$ cat config.mk
export PLATFORM = asap7
export DESIGN_NAME = divider
export DESIGN_NICKNAME = d
export VERILOG_FILES = /design/src/rtl/divider_pkg.sv /design/src/rtl/divider_step.sv /design/src/rtl/divider.sv
export SDC_FILE = /design/constraint.sdc
export NUM_CORES = 1
export LEC_CHECK = 0
export BUFFER_PORTS_ARGS = -buffer_cell BUFx2_ASAP7_75t_R
export CORE_MARGIN = 2
export CORE_UTILIZATION = 27
export CORNER = BC
export CTS_CLUSTER_DIAMETER = 30
export CTS_CLUSTER_SIZE = 16
export DETAILED_ROUTE_END_ITERATION = 10
export SYNTH_ARGS = -nofsm -noshare
export SYNTH_HDL_FRONTEND = slang
export SYNTH_SLANG_ARGS = --single-unit
$ cat constraint.sdc
# times in ps, capacitances in fF
create_clock -name clk_i -period 370 [get_ports clk_i]
set_clock_uncertainty 15 [all_clocks]
set_input_delay 18.5 -clock clk_i [delete_from_list [all_inputs] [get_ports clk_i]]
set_output_delay 18.5 -clock clk_i [all_outputs]
set_load 1 [all_outputs]
$ cat src/rtl/divider_pkg.sv
// Shared definitions for the sequential arithmetic blocks: state encodings
// and constant helpers used for sizing and parameter checks.
package divider_pkg;

  localparam int N_WIDTH_DEF = 20;
  localparam int D_WIDTH_DEF = 10;

  // Encodings shared with other sequential arithmetic blocks.
  localparam logic [1:0] SEQ_IDLE = 2'd0;
  localparam logic [1:0] SEQ_CALC = 2'd1;
  localparam logic [1:0] SEQ_DONE = 2'd2;

  typedef enum logic [1:0] {
    ST_IDLE = SEQ_IDLE,
    ST_CALC = SEQ_CALC,
    ST_DONE = SEQ_DONE
  } state_t;

  // Number of bits needed to hold value (at least 1).
  function automatic int bit_width(input int value);
    int w;
    w = 1;
    for (int i = 1; i < 32; i++) begin
      if ((value >> i) != 0) w = i + 1;
    end
    return w;
  endfunction

  function automatic int max_int(input int a, input int b);
    return (a > b) ? a : b;
  endfunction

  function automatic int min_int(input int a, input int b);
    return (a < b) ? a : b;
  endfunction

endpackage

$ cat src/rtl/divider_step.sv
// One restoring division iteration: shift the partial remainder left, bring
// in the next dividend bit, and keep the difference only if it did not borrow.
module divider_step
  import divider_pkg::*;
#(
  parameter int D_WIDTH = D_WIDTH_DEF
) (
  input  logic [D_WIDTH:0]   rem,
  input  logic [D_WIDTH-1:0] divisor,
  input  logic               next_bit,
  output logic [D_WIDTH:0]   rem_next,
  output logic               q_bit
);

  logic [D_WIDTH:0]   shifted;
  logic [D_WIDTH+1:0] diff;
  logic               borrow;
  // The incoming remainder is always below the divisor, so its MSB is zero.
  logic               unused_rem_msb;

  assign unused_rem_msb = rem[D_WIDTH];

  // Trial subtraction with one guard bit to expose the borrow.
  always_comb begin
    shifted  = {rem[D_WIDTH-1:0], next_bit};
    diff     = {1'b0, shifted} - {2'b00, divisor};
    borrow   = diff[D_WIDTH+1];
    q_bit    = ~borrow;
    rem_next = borrow ? shifted : diff[D_WIDTH:0];
  end

endmodule

$ cat src/rtl/divider.sv
// Iterative unsigned radix-2 restoring divider, one quotient bit per enabled
// clock, valid/ready handshakes on both sides and a global stall.
//
//  state | meaning
//  IDLE  | ready for operands (ready_o when not stalled)
//  CALC  | one restoring step per enabled edge, counter counts down
//  DONE  | result held on valid_o until ready_i
module divider
  import divider_pkg::*;
#(
  parameter int N_WIDTH = N_WIDTH_DEF,
  parameter int D_WIDTH = D_WIDTH_DEF
) (
  input  logic               clk_i,
  input  logic               reset_an_i,
  input  logic               reset_i,
  input  logic               stall_i,
  input  logic               valid_i,
  output logic               ready_o,
  input  logic [N_WIDTH-1:0] data_n_i,
  input  logic [D_WIDTH-1:0] data_d_i,
  output logic               valid_o,
  input  logic               ready_i,
  output logic [N_WIDTH-1:0] data_q_o,
  output logic [D_WIDTH-1:0] data_r_o,
  output logic               div_zero_o
);

  localparam int CW = bit_width(N_WIDTH - 1);

  if (N_WIDTH < 2 || D_WIDTH < 1 || max_int(N_WIDTH, D_WIDTH) != N_WIDTH
      || min_int(D_WIDTH, 1) != 1) begin : g_bad_param
    $error("divider: need N_WIDTH >= 2 and 1 <= D_WIDTH <= N_WIDTH");
  end

  state_t             state;
  logic [CW-1:0]      cnt;
  // Dividend bits shift out of the top while quotient bits shift in below.
  logic [N_WIDTH-1:0] nq_sh;
  logic [D_WIDTH-1:0] divisor;
  logic [D_WIDTH:0]   rem;
  logic [D_WIDTH:0]   rem_next;
  logic               q_bit;

  divider_step #(.D_WIDTH(D_WIDTH)) u_step (
    .rem      (rem),
    .divisor  (divisor),
    .next_bit (nq_sh[N_WIDTH-1]),
    .rem_next (rem_next),
    .q_bit    (q_bit)
  );

  assign ready_o = (state == ST_IDLE) && !stall_i;

  // FSM, iteration counter and result registers; frozen while stalled.
  always_ff @(posedge clk_i or negedge reset_an_i) begin
    if (!reset_an_i) begin
      state      <= ST_IDLE;
      cnt        <= '0;
      nq_sh      <= '0;
      divisor    <= '0;
      rem        <= '0;
      valid_o    <= 1'b0;
      data_q_o   <= '0;
      data_r_o   <= '0;
      div_zero_o <= 1'b0;
    end else if (reset_i) begin
      state      <= ST_IDLE;
      cnt        <= '0;
      nq_sh      <= '0;
      divisor    <= '0;
      rem        <= '0;
      valid_o    <= 1'b0;
      data_q_o   <= '0;
      data_r_o   <= '0;
      div_zero_o <= 1'b0;
    end else if (!stall_i) begin
      case (state)
        ST_IDLE: begin
          if (valid_i) begin
            nq_sh   <= data_n_i;
            divisor <= data_d_i;
            rem     <= '0;
            cnt     <= CW'(N_WIDTH - 1);
            state   <= ST_CALC;
          end
        end
        ST_CALC: begin
          rem   <= rem_next;
          nq_sh <= {nq_sh[N_WIDTH-2:0], q_bit};
          cnt   <= cnt - 1'b1;
          if (cnt == '0) begin
            state      <= ST_DONE;
            valid_o    <= 1'b1;
            data_q_o   <= {nq_sh[N_WIDTH-2:0], q_bit};
            data_r_o   <= rem_next[D_WIDTH-1:0];
            div_zero_o <= (divisor == '0);
          end
        end
        ST_DONE: begin
          if (ready_i) begin
            state   <= ST_IDLE;
            valid_o <= 1'b0;
          end
        end
        default: begin
          state   <= ST_IDLE;
          valid_o <= 1'b0;
        end
      endcase
    end
  end

endmodule

==> key figures, run 1 <==
Run status
  • Outcome: finished, final reports clean

Detailed routing
  • Post-route ant nets: 0
  • Routed wire per std cell: 1.97 µm
  • Vias per inst: between 6 and 7
  • Vias: a little under 5000
  • Residual DRC count: 0
  • DRT Wirelength: ~1500 µm
  • Drt initial violations: 130
  • Drt pass-1 iters: 4

Flow run
  • Max-Cap Viols: 0

Global route
  • Total grt overflow: 0
  • All-Layer GR Usage: 0.0475
  • Vias in the first global route: ~4700
  • First-pass GRT wire length: ~2400 µm
  • Largest net degree at the start of global routing: 80

STA
  • Final setup violation count: 0
  • Tcrit/Tclk final: 0.829
  • Crit path time final: ~310 ps
  • Relative slew slack: 0.101
  • Post-route setup slack: between 60 and 70 ps
  • Final Hold Fails: 0
  • Fin. max-slew vios: 0
  • Fmax: roughly 3300 MHz
  • Least-Margin Pin Slew: between 200 and 300 ps
  • RSZ-0062 raised after global routing: false
  • Setup TNS: 0 ps

Place
  • Port bufs: ~70
  • Dpl ws: just under 70 ps
  • DP Wirelength: 1050 µm
  • GPL Wtd Cong: 0.549

Synth
  • Library cells used by synthesis: 36
  • Synthesized instance count: 441
  • Cell Area, Synth: about 64 µm²
  • YS warnings: 1
  • Seq/Total Area, Yosys: 0.467
  • Synth area leader: DFFASRHQNx1
  • Largest cells by area after synthesis: DFFASRHQNx1 47%, OAI22x1 9.3%, AO21x1 7.8%
  • Synthesized flop and latch total: slightly below 80
  • Post-synth top area share: 0.467
  • Mapped Avg Cell Area: around 0.15 µm²

Cells and area
  • Fill cell count: about 1100
  • Nets: ~670
  • Area used by multi-input combinational logic: 28.1 µm²
  • FF/Latch Area: 29.9 µm²
  • Area grow syn2layout: 25.0%
  • Layout cell share with drive strength beyond 1: 0.347
  • N_diodes: 0

Hold path
  • Hold crit path type: input pin to flip-flop
  • Hold path startpoint: data_n_i[0]

Floorplanning
  • # rows: 56
  • Die Span Y: between 15 and 20 µm
  • Top Ports: 69
  • DIE WIDTH: 19.4 µm
  • Core Area: 232 µm²
  • Die area: 377 µm²
  • Initial core utilization: 0.277

Worst setup path
  • Crit. End Element: flip-flop
  • Crit Path Class: flip-flop to flip-flop
  • CP Launch Type: flip-flop
  • Max FO, Critical Path: 3
  • CP peak stage delay: 54 ps
  • Critical-path top delay cell: DFFASRHQNx1
  • Crit-path cells: INVx1, AND2x2, FAx1, AO21x1, AO221x1, AO222x2, OA211x2, XNOR2x1, NOR2x2, XNOR2x1, OAI22x1
  • Most used cell, CP: XNOR2x1
  • WP data required: 388 ps
  • Buffers & Inverters on Critical Path: 1
  • CP arrival: around 320 ps
  • Crit-path leading delay family: compound AO/OA/AOI/OAI gates
  • Reg2reg start: divisor[0]
  • Crit path from: divisor[0]

CTS
  • Post-CTS Repair Setup Buffers: 0
  • Worst skew pair latency: around 49 ps
  • H-tree depth reported by CTS: 3
  • Root buf cell: BUFx4
  • CTS max path bufs: 2
  • CTS clk-pin slew, worst paths: slightly above 20 ps
  • CTS tree: built
  • Cts bufs inserted: 9
  • CTS sink cnt: 79

Power and ir drop
  • Pleak: roughly 37 nW
  • Power density cells: 8650 mW/mm²
  • Maximum vdd drop: 2.16 mV
  • Final Power: a little under 0.0007 W
through the flow:
step,cells,instance area (µm²),util,hold slack (ps)
floorplan,519,67.6,-,-13.4
global route,754,80.2,0.346,0.0508
detailed placement,675,73.9,0.319,23.3
finish,754,80.2,0.346,1.23
CTS,754,80.2,0.346,0.00894
global placement,675,73.9,0.319,23.1
layout make-up:
cell class / count / share of cell area
sequential: 79 / 0.373
multi-input combinational: 252 / 0.350
timing repair buffer: 137 / 0.126
inverter: 79 / 0.0453
tie: 79 / 0.0431
tap: 112 / 0.0407
clock buffer: 10 / 0.0124
clock inverter: 6 / 0.00927
flip-flops by register name, indices dropped and copies added, names as in the netlist:
signal,flops
div_zero_o,1
data_q_o,20
nq_sh,20
valid_o,1
data_r_o,10
state,2
rem,10
divisor,10
cnt,5
path summary, 6_finish.rpt:
check / end / slack (ps) / cells after the start
setup / recovery: data_r_o[8] / 63 / 11
min in group asynchronous: nq_sh[7] / 4 / 1
hold reg to reg: data_q_o[16] / 21 / 1
max in group asynchronous: rem[4] / 269 / 1
setup reg to reg: data_r_o[8] / 63 / 11
hold / removal: nq_sh[0] / 1 / 6
logic make-up after synthesis:
group | after synthesis | share of synthesized area
AND/OR/NAND/NOR | 91 | 0.132
other | 1 | 0.000682
XOR/XNOR | 18 | 0.0470
AO/OA/AOI/OAI | 141 | 0.252
buffers and inverters | 109 | 0.0954
adder cells (fa/ha/maj) | 2 | 0.00523
flip-flops | 79 | 0.467
cell usage after synthesis:
cell	number
AOI21x1	1
XNOR2x2	9
FAx1	1
AND5x1	3
AOI22x1	6
AO22x1	1
BUFx4f	1
DFFASRHQNx1	79
OAI21x1	4
OA22x2	1
INVx2	9
OA21x2	10
AO21x2	1
OR4x1	1
BUFx6f	1
OAI22x1	41
AO221x2	1
NOR2x2	7
AO222x2	1
INVx4	1
NAND2x1	11
AND4x1	2
OR2x2	5
AND2x2	9
AO221x1	2
XNOR2x1	9
BUFx12f	1
AO21x1	57
MAJx2	1
NOR2x1	3
TIEHIx1	1
AND3x1	42
INVx1	69
BUFx2	27
OR3x1	8
OA211x2	15
layer usage:
| layer | track usage | routed length (µm) | vias to the layer above |
|---|---|---|---|
| M1 | - | - | 1790 |
| M7 | 0.00104 | 3 | - |
| M3 | 0.0982 | 749 | 283 |
| M6 | 0 | 0 | 2 |
| M4 | 0.0108 | 99 | 67 |
| M2 | 0.101 | 557 | 2722 |
| M5 | 0.0201 | 76 | 2 |
cell usage in the layout (no fill, tap or decap), types with 6 or more instances in the layout:
master / Yosys / routed
BUFx2: 27 / 132
DFFASRHQNx1: 79 / 79
TIEHIx1: 1 / 79
INVx1: 69 / 69
AO21x1: 57 / 57
AND3x1: 42 / 42
OAI22x1: 41 / 41
OA211x2: 15 / 15
NAND2x1: 11 / 11
OA21x2: 10 / 10
INVx2: 9 / 9
AND2x2: 9 / 9
XNOR2x1: 9 / 9
XNOR2x2: 9 / 9
BUFx4: 0 / 9
OR3x1: 8 / 8
NOR2x2: 7 / 7
AOI22x1: 6 / 6
worst min-delay path, stage by stage:
cell and delay (ps):
BUFx2 12, NAND2x1 8, OA21x2 13, OR3x1 10
BUFx2 12, OAI21x1 5
report_power, final:
group / switching, W / leakage (nW) / internal (W) / total (W)
clock: 0.000124 / 1.13 / 0.0000729 / 0.000197
combinational: 0.000133 / 27.4 / 0.000118 / 0.000251
sequential: 0.0000229 / 8.16 / 0.000223 / 0.000246
total: 0.000279 / 36.7 / 0.000414 / 0.000694
repair_timing:
item	4_1_cts	5_1_grt
hold endpoints to repair	32	0
hold buffers	63	0
resized for setup	0	0
No activity file was read; power rests on OpenSTA's default activity.
==> inputs of run 2 (changes only) <==
==> constraint.sdc (replaced) <==
# times in ps, capacitances in fF
create_clock -name clk_i -period 260 [get_ports clk_i]
set_clock_uncertainty 15 [all_clocks]
set_input_delay 13 -clock clk_i [delete_from_list [all_inputs] [get_ports clk_i]]
set_output_delay 13 -clock clk_i [all_outputs]
set_load 1 [all_outputs]
==> key figures, run 2 (synthesis results as in run 1) <==
Run status
  • Outcome: complete, but fails checks
  • Failing checks: negative setup slack

Global route
  • First-pass GRT wire length: between 2000 and 3000 µm
  • All-Layer GR Usage: 0.0506
  • Total grt overflow: 0
  • Vias in the first global route: 4955
  • Largest net degree at the start of global routing: 36

Floorplanning
  • Die Span Y: between 15 and 20 µm
  • Core Area: ~230 µm²
  • Initial core utilization: 0.277
  • Die area: between 300 and 400 µm²
  • # rows: between 50 and 60
  • DIE WIDTH: about 19 µm
  • Top Ports: 69

Place
  • Cell Area, Placed: slightly below 80 µm²
  • GPL Wtd Cong: between 0.5 and 0.6
  • Port bufs: slightly below 70
  • DP Wirelength: about 1100 µm

CTS
  • Worst skew pair latency: roughly 50 ps
  • Cts bufs inserted: 9
  • CTS clk-pin slew, worst paths: around 20 ps
  • CTS sink cnt: between 70 and 80
  • Root buf cell: BUFx4
  • CTS max path bufs: 2
  • H-tree depth reported by CTS: 3
  • CTS tree: built

STA
  • Fin. max-slew vios: 0
  • Relative slew slack: 0.611
  • Least-Margin Pin Slew: between 100 and 150 ps
  • Final Hold Fails: 0
  • RSZ-0062 raised after global routing: true
  • Tcrit/Tclk final: 1.06
  • Setup TNS: -40.7 ps
  • Fmax: ~3600 MHz
  • Crit path time final: roughly 270 ps
  • Post-route setup slack: -14.9 ps
  • Final setup violation count: 6

Worst setup path
  • Reg2reg start: divisor[0]
  • Crit. End Element: flip-flop
  • R2R Path End: data_r_o[8]
  • Buffers & Inverters on Critical Path: 1
  • Crit Path Class: flip-flop to flip-flop
  • Flop-to-flop setup slack: -15 ps
  • WP data required: ~280 ps
  • Most used cell, CP: XNOR2x1
  • Max FO, Critical Path: 2
  • CP peak stage delay: about 45 ps
  • Critical-path top delay cell: DFFASRHQNx1
  • R2R depth: 11
  • CP arrival: 295 ps
  • CP Launch Type: flip-flop
  • Crit-path leading delay family: compound AO/OA/AOI/OAI gates
  • Crit-path cells: INVx1, AND2x2, FAx1, AO21x1, AO221x1, AO222x2, OA211x2, XNOR2x1, NOR2x2, XNOR2x1, OAI22x1

Flow run
  • Max-Cap Viols: 0

Cells and area
  • Most frequent cells in the layout: 153 x BUFx2, 79 x DFFASRHQNx1, 79 x TIEHIx1, 69 x INVx1, 57 x AO21x1
  • Final instance area: approximately 90 µm²
  • Most common cell after layout, fill and taps aside: BUFx2
  • Area grow syn2layout: 36.8%
  • Layout cell share with drive strength beyond 1: 0.422
  • Fin util: 0.379
  • Nets: ~750
  • N_diodes: 0
  • Largest regs: data_q_o: 20 flops, nq_sh: 20 flops
  • Fill cell count: 1137

Detailed routing
  • Routed wire per std cell: between 1.5 and 2 µm
  • Wire length on M2: between 500 and 600 µm
  • Post-route ant nets: 0
  • Drt pass-1 iters: 4
  • Vias: just over 5000
  • Wire length on M4: around 130 µm
  • Drt initial violations: roughly 180
  • Residual DRC count: 0
  • DRT Wirelength: 1570 µm
  • Vias per inst: 6.08
  • DR WL M3: 794 µm

Power and ir drop
  • Final Power: ~0.0011 W
  • Maximum vdd drop: approximately 3.1 mV
  • Pleak: around 45 nW
  • Power density cells: roughly 12000 mW/mm²

Hold path
  • Hold path startpoint: data_d_i[7]
  • Hold Path End: divisor[7]
  • Hold depth: 5
  • Hold crit path type: input pin to flip-flop
[run 2: cell count changes in the layout (fill, tap and decap cells not counted)]
cell	previous run	this run
BUFx3	5	53
BUFx12	0	1
INVx3	3	1
BUFx2	132	153
CKINVDCx5p33	1	2
INVx5	2	3
NOR2x2	7	8
BUFx6f	1	9
NAND2x2	0	2
NOR2x1	3	2
NAND2x1	11	9
[run 2: per-layer routing]
metal	vias up	GRT usage
M1	1952	-
M2	2755	0.109
M3	283	0.104
M4	64	0.0140
M5	2	0.0190
M6	0	0
M7	-	0
[run 2: worst max-delay path by stage]
stage / startpoint / endpoint / slack, ps / depth (start not counted)
after floorplan: divisor[0] / data_r_o[8] / -25 / 11
after global placement: divisor[0] / rem[8] / -12 / 11
after detailed placement: divisor[0] / rem[8] / -16 / 11
after CTS: divisor[0] / data_r_o[8] / -15 / 11
after global routing: divisor[0] / rem[8] / -23 / 11
final: divisor[0] / data_r_o[8] / -15 / 11
[run 2: layout make-up]
class / instances / area [µm²] / share of cell area
flip-flops and latches: 79 / 29.9 / 0.341
clock inverters: 6 / 1.02 / 0.0116
tie cells: 79 / 3.46 / 0.0394
clock buffers: 10 / 1.15 / 0.0131
inverters: 79 / 3.63 / 0.0413
well taps: 112 / 3.27 / 0.0372
multi-input cells: 252 / 28.2 / 0.321
repair buffers: 215 / 17.1 / 0.195
[run 2: repair_timing]
action | in CTS | in global routing
hold buffers | 85 | 0
endpoints found under the hold margin | 77 | 0
setup buffers | 6 | 4
gates resized for setup | 0 | 8
pin swaps | 6 | 18
endpoints found under the setup margin | 6 | 16
[run 2: stage by stage]
step / hold slack (ps) / setup WS (ps) / std cells
4_1_cts: 0.268 / -15.2 / 829
5_1_grt: 0.426 / -22.8 / 832
2_1_floorplan: -18.9 / -24.6 / 519
3_3_place_gp: 20.2 / -11.8 / 724
3_5_place_dp: 20.1 / -15.6 / 724
6_report: 2.62 / -14.9 / 832
[run 2: power by group]
part	internal [W]	switching (W)	leakage [nW]
Clock	0.000128	0.000185	1.39
Combinational	0.000225	0.000214	35.3
Sequential	0.000317	0.0000254	8.16
[run 2: worst min-delay path: stages]
cell and delay (ps):
BUFx2 10, BUFx2 12, BUFx2 12, OA211x2 20
BUFx2 13
==> inputs of run 3 (changes only) <==
--- a/config.mk
+++ b/config.mk
@@ -6,12 +6,15 @@
 export NUM_CORES = 1
 export LEC_CHECK = 0
 export BUFFER_PORTS_ARGS = -buffer_cell BUFx2_ASAP7_75t_R
+export CELL_PAD_IN_SITES_DETAIL_PLACEMENT = 1
+export CELL_PAD_IN_SITES_GLOBAL_PLACEMENT = 2
 export CORE_MARGIN = 2
 export CORE_UTILIZATION = 27
 export CORNER = BC
 export CTS_CLUSTER_DIAMETER = 30
 export CTS_CLUSTER_SIZE = 16
 export DETAILED_ROUTE_END_ITERATION = 10
+export PLACE_DENSITY_LB_ADDON = 0.1
 export SYNTH_ARGS = -nofsm -noshare
 export SYNTH_HDL_FRONTEND = slang
 export SYNTH_SLANG_ARGS = --single-unit
==> key figures, run 3 (synthesis results as in run 1) <==
Run status
  • Outcome: complete, but fails checks
  • Failing checks: negative setup slack

Flow run
  • Max-Cap Viols: 0

Detailed routing
  • DR WL M3: 766 µm
  • Drt initial violations: between 150 and 200
  • Residual DRC count: 0
  • Drt pass-1 iters: 3
  • DRT Wirelength: 1700 µm
  • Routed wire per std cell: approximately 2.1 µm
  • Post-route ant nets: 0
  • Wire length on M4: about 77 µm
  • Vias per inst: between 6 and 7
  • Vias: 5036
  • Wire length on M2: roughly 800 µm

Floorplanning
  • DIE WIDTH: around 19 µm
  • Die Span Y: between 15 and 20 µm
  • # rows: 56
  • Initial core utilization: 0.277
  • Core Area: 232 µm²
  • Top Ports: just under 70
  • Die area: around 380 µm²

STA
  • Final Hold Fails: 0
  • Least-Margin Pin Slew: between 90 and 100 ps
  • Hold slack: ~2.5 ps
  • Crit path time final: between 200 and 300 ps
  • RSZ-0062 raised after global routing: true
  • Relative slew slack: 0.693
  • Fmax: between 3000 and 4000 MHz
  • Final setup violation count: 16
  • Fin. max-slew vios: 0
  • Post-route setup slack: -16.0 ps
  • Tcrit/Tclk final: 1.06

CTS
  • Root buf cell: BUFx4
  • CTS sink cnt: between 70 and 80
  • H-tree depth reported by CTS: 3
  • CTS max path bufs: 2
  • CTS clk-pin slew, worst paths: between 20 and 25 ps
  • Worst skew pair latency: approximately 50 ps
  • Cts bufs inserted: 9
  • CTS tree: built

Power and ir drop
  • Pleak: about 44 nW
  • Power density cells: around 13000 mW/mm²
  • Combinational Power Share: 0.395
  • Final Power: between 0.001 and 0.0015 W
  • Switch share: 0.384
  • Register share of total power: 0.312
  • Pint: 0.000679 W
  • NetSw: 0.000422 W
  • Maximum vdd drop: ~3.0 mV
  • Clock power frac: 0.293

Worst setup path
  • Reg2reg start: divisor[0]
  • Critical Path Sink: rem[8]
  • R2R depth: 11
  • Max FO, Critical Path: 2
  • Flop-to-flop setup slack: -16 ps
  • CP peak stage delay: around 45 ps
  • CP arrival: between 200 and 300 ps
  • Crit. End Element: flip-flop
  • Crit Path Class: flip-flop to flip-flop
  • R2R Path End: rem[8]
  • Crit path from: divisor[0]
  • CP Launch Type: flip-flop
  • Most used cell, CP: XNOR2x1
  • Critical-path top delay cell: DFFASRHQNx1
  • Crit-path cells: INVx1, AND2x2, FAx1, AO21x1, AO221x1, AO222x2, OA211x2, XNOR2x1, NOR2x2, XNOR2x1, OAI22x1
  • WP data required: 278 ps

Place
  • Cell Area, Placed: 78.1 µm²
  • DP Wirelength: 1240 µm
  • Port bufs: 68
  • GPL Wtd Cong: approximately 0.53
  • Placed cells: just over 700

Cells and area
  • N_diodes: 0
  • Most common cell after layout, fill and taps aside: BUFx2
  • Layout cell share with drive strength beyond 1: 0.413
  • Most frequent cells in the layout: 152 x BUFx2, 79 x DFFASRHQNx1, 79 x TIEHIx1, 69 x INVx1, 57 x AO21x1
  • Area grow syn2layout: 34.9%
  • Final Non-Filler Cells: a little over 800
  • Final instance area: between 80 and 90 µm²
  • Largest regs: data_q_o: 20 flops, nq_sh: 20 flops
  • Nets: 742

Global route
  • Total grt overflow: 0
  • All-Layer GR Usage: 0.0555
  • First-pass GRT wire length: approximately 2700 µm
  • Largest net degree at the start of global routing: 29
  • Vias in the first global route: between 4000 and 5000

Hold path
  • Hold crit path type: input pin to asynchronous set/reset pin
## run 3: changes by cell type in the layout (fill, tap and decap cells not counted)
cell	delta
BUFx3	-10
INVx3	-1
BUFx6f	+1
CKINVDCx5p33	-2
INVx5	-1
BUFx2	-1
NAND2x2	-1
INVx4	+3
NAND2x1	+1
BUFx8	+1
## run 3: how the worst min path moves through the flow
stage | from | end | slack (ps) | cells past startpoint
detailed placement | reset_an_i | nq_sh[6] | 15 | 1
global route | data_d_i[1] | divisor[1] | 0.6 | 5
CTS | data_d_i[1] | divisor[1] | 0.5 | 5
finish | reset_an_i | nq_sh[14] | 2 | 5
floorplan | reset_an_i | cnt[0] | -19 | 0
global placement | reset_an_i | nq_sh[6] | 15 | 1
## run 3: power groups by stage
stage,logic (W),registers (W),clock network (W)
after floorplan,0.000307,0.000351,0
after global placement,0.000390,0.000354,0
after detailed placement,0.000392,0.000354,0
after CTS,0.000433,0.000345,0.000331
after global routing,0.000456,0.000346,0.000344
final,0.000435,0.000344,0.000322
## run 3: metal layers
| layer | global-route usage | up-vias | share of wire |
|---|---|---|---|
| M4 | 0.0151 | 57 | 0.045 |
| M1 | - | 1932 | - |
| M7 | 0 | - | 0 |
| M6 | 0 | 0 | 0 |
| M3 | 0.104 | 155 | 0.45 |
| M2 | 0.135 | 2892 | 0.47 |
| M5 | 0.0181 | 0 | 0.035 |
## run 3: what timing repair did
item	4_1_cts	5_1_grt
hold endpoints to repair	69	2
endpoints found under the setup margin	17	21
resized for setup	4	1
hold buffers	82	2
setup buffers	4	2
pin swaps	18	9
## run 3: layout make-up
class / instances / area (µm²)
tie cells: 79 / 3.46
inverters: 79 / 3.63
clock inverters: 5 / 0.467
repair buffers: 205 / 16.3
well taps: 112 / 3.27
clock buffers: 11 / 1.33
flip-flops and latches: 79 / 29.9
fillers: 1456 / 145
multi-input cells: 252 / 28.2
## run 3: through the flow
stage | util | setup slack [ps] | TNS, ps
6_report | 0.373 | -16.0 | -89.8
3_5_place_dp | 0.337 | -13.5 | -45.5
5_1_grt | 0.373 | -25.3 | -209
3_3_place_gp | 0.337 | -10.7 | -24.6
2_1_floorplan | - | -24.6 | -49.1
4_1_cts | 0.372 | -15.7 | -89.6
## run 3: critical path, delay by kind of cell (launching register included)
family                     cells  cell delay (ps)
DFF                            1               45
and+or+nand+nor                2               27
adders and majority gates      1               16
xor gates and xnor gates       2               32
AOI/OAI and AO/OA              5              113
buffers and inverters          1               11
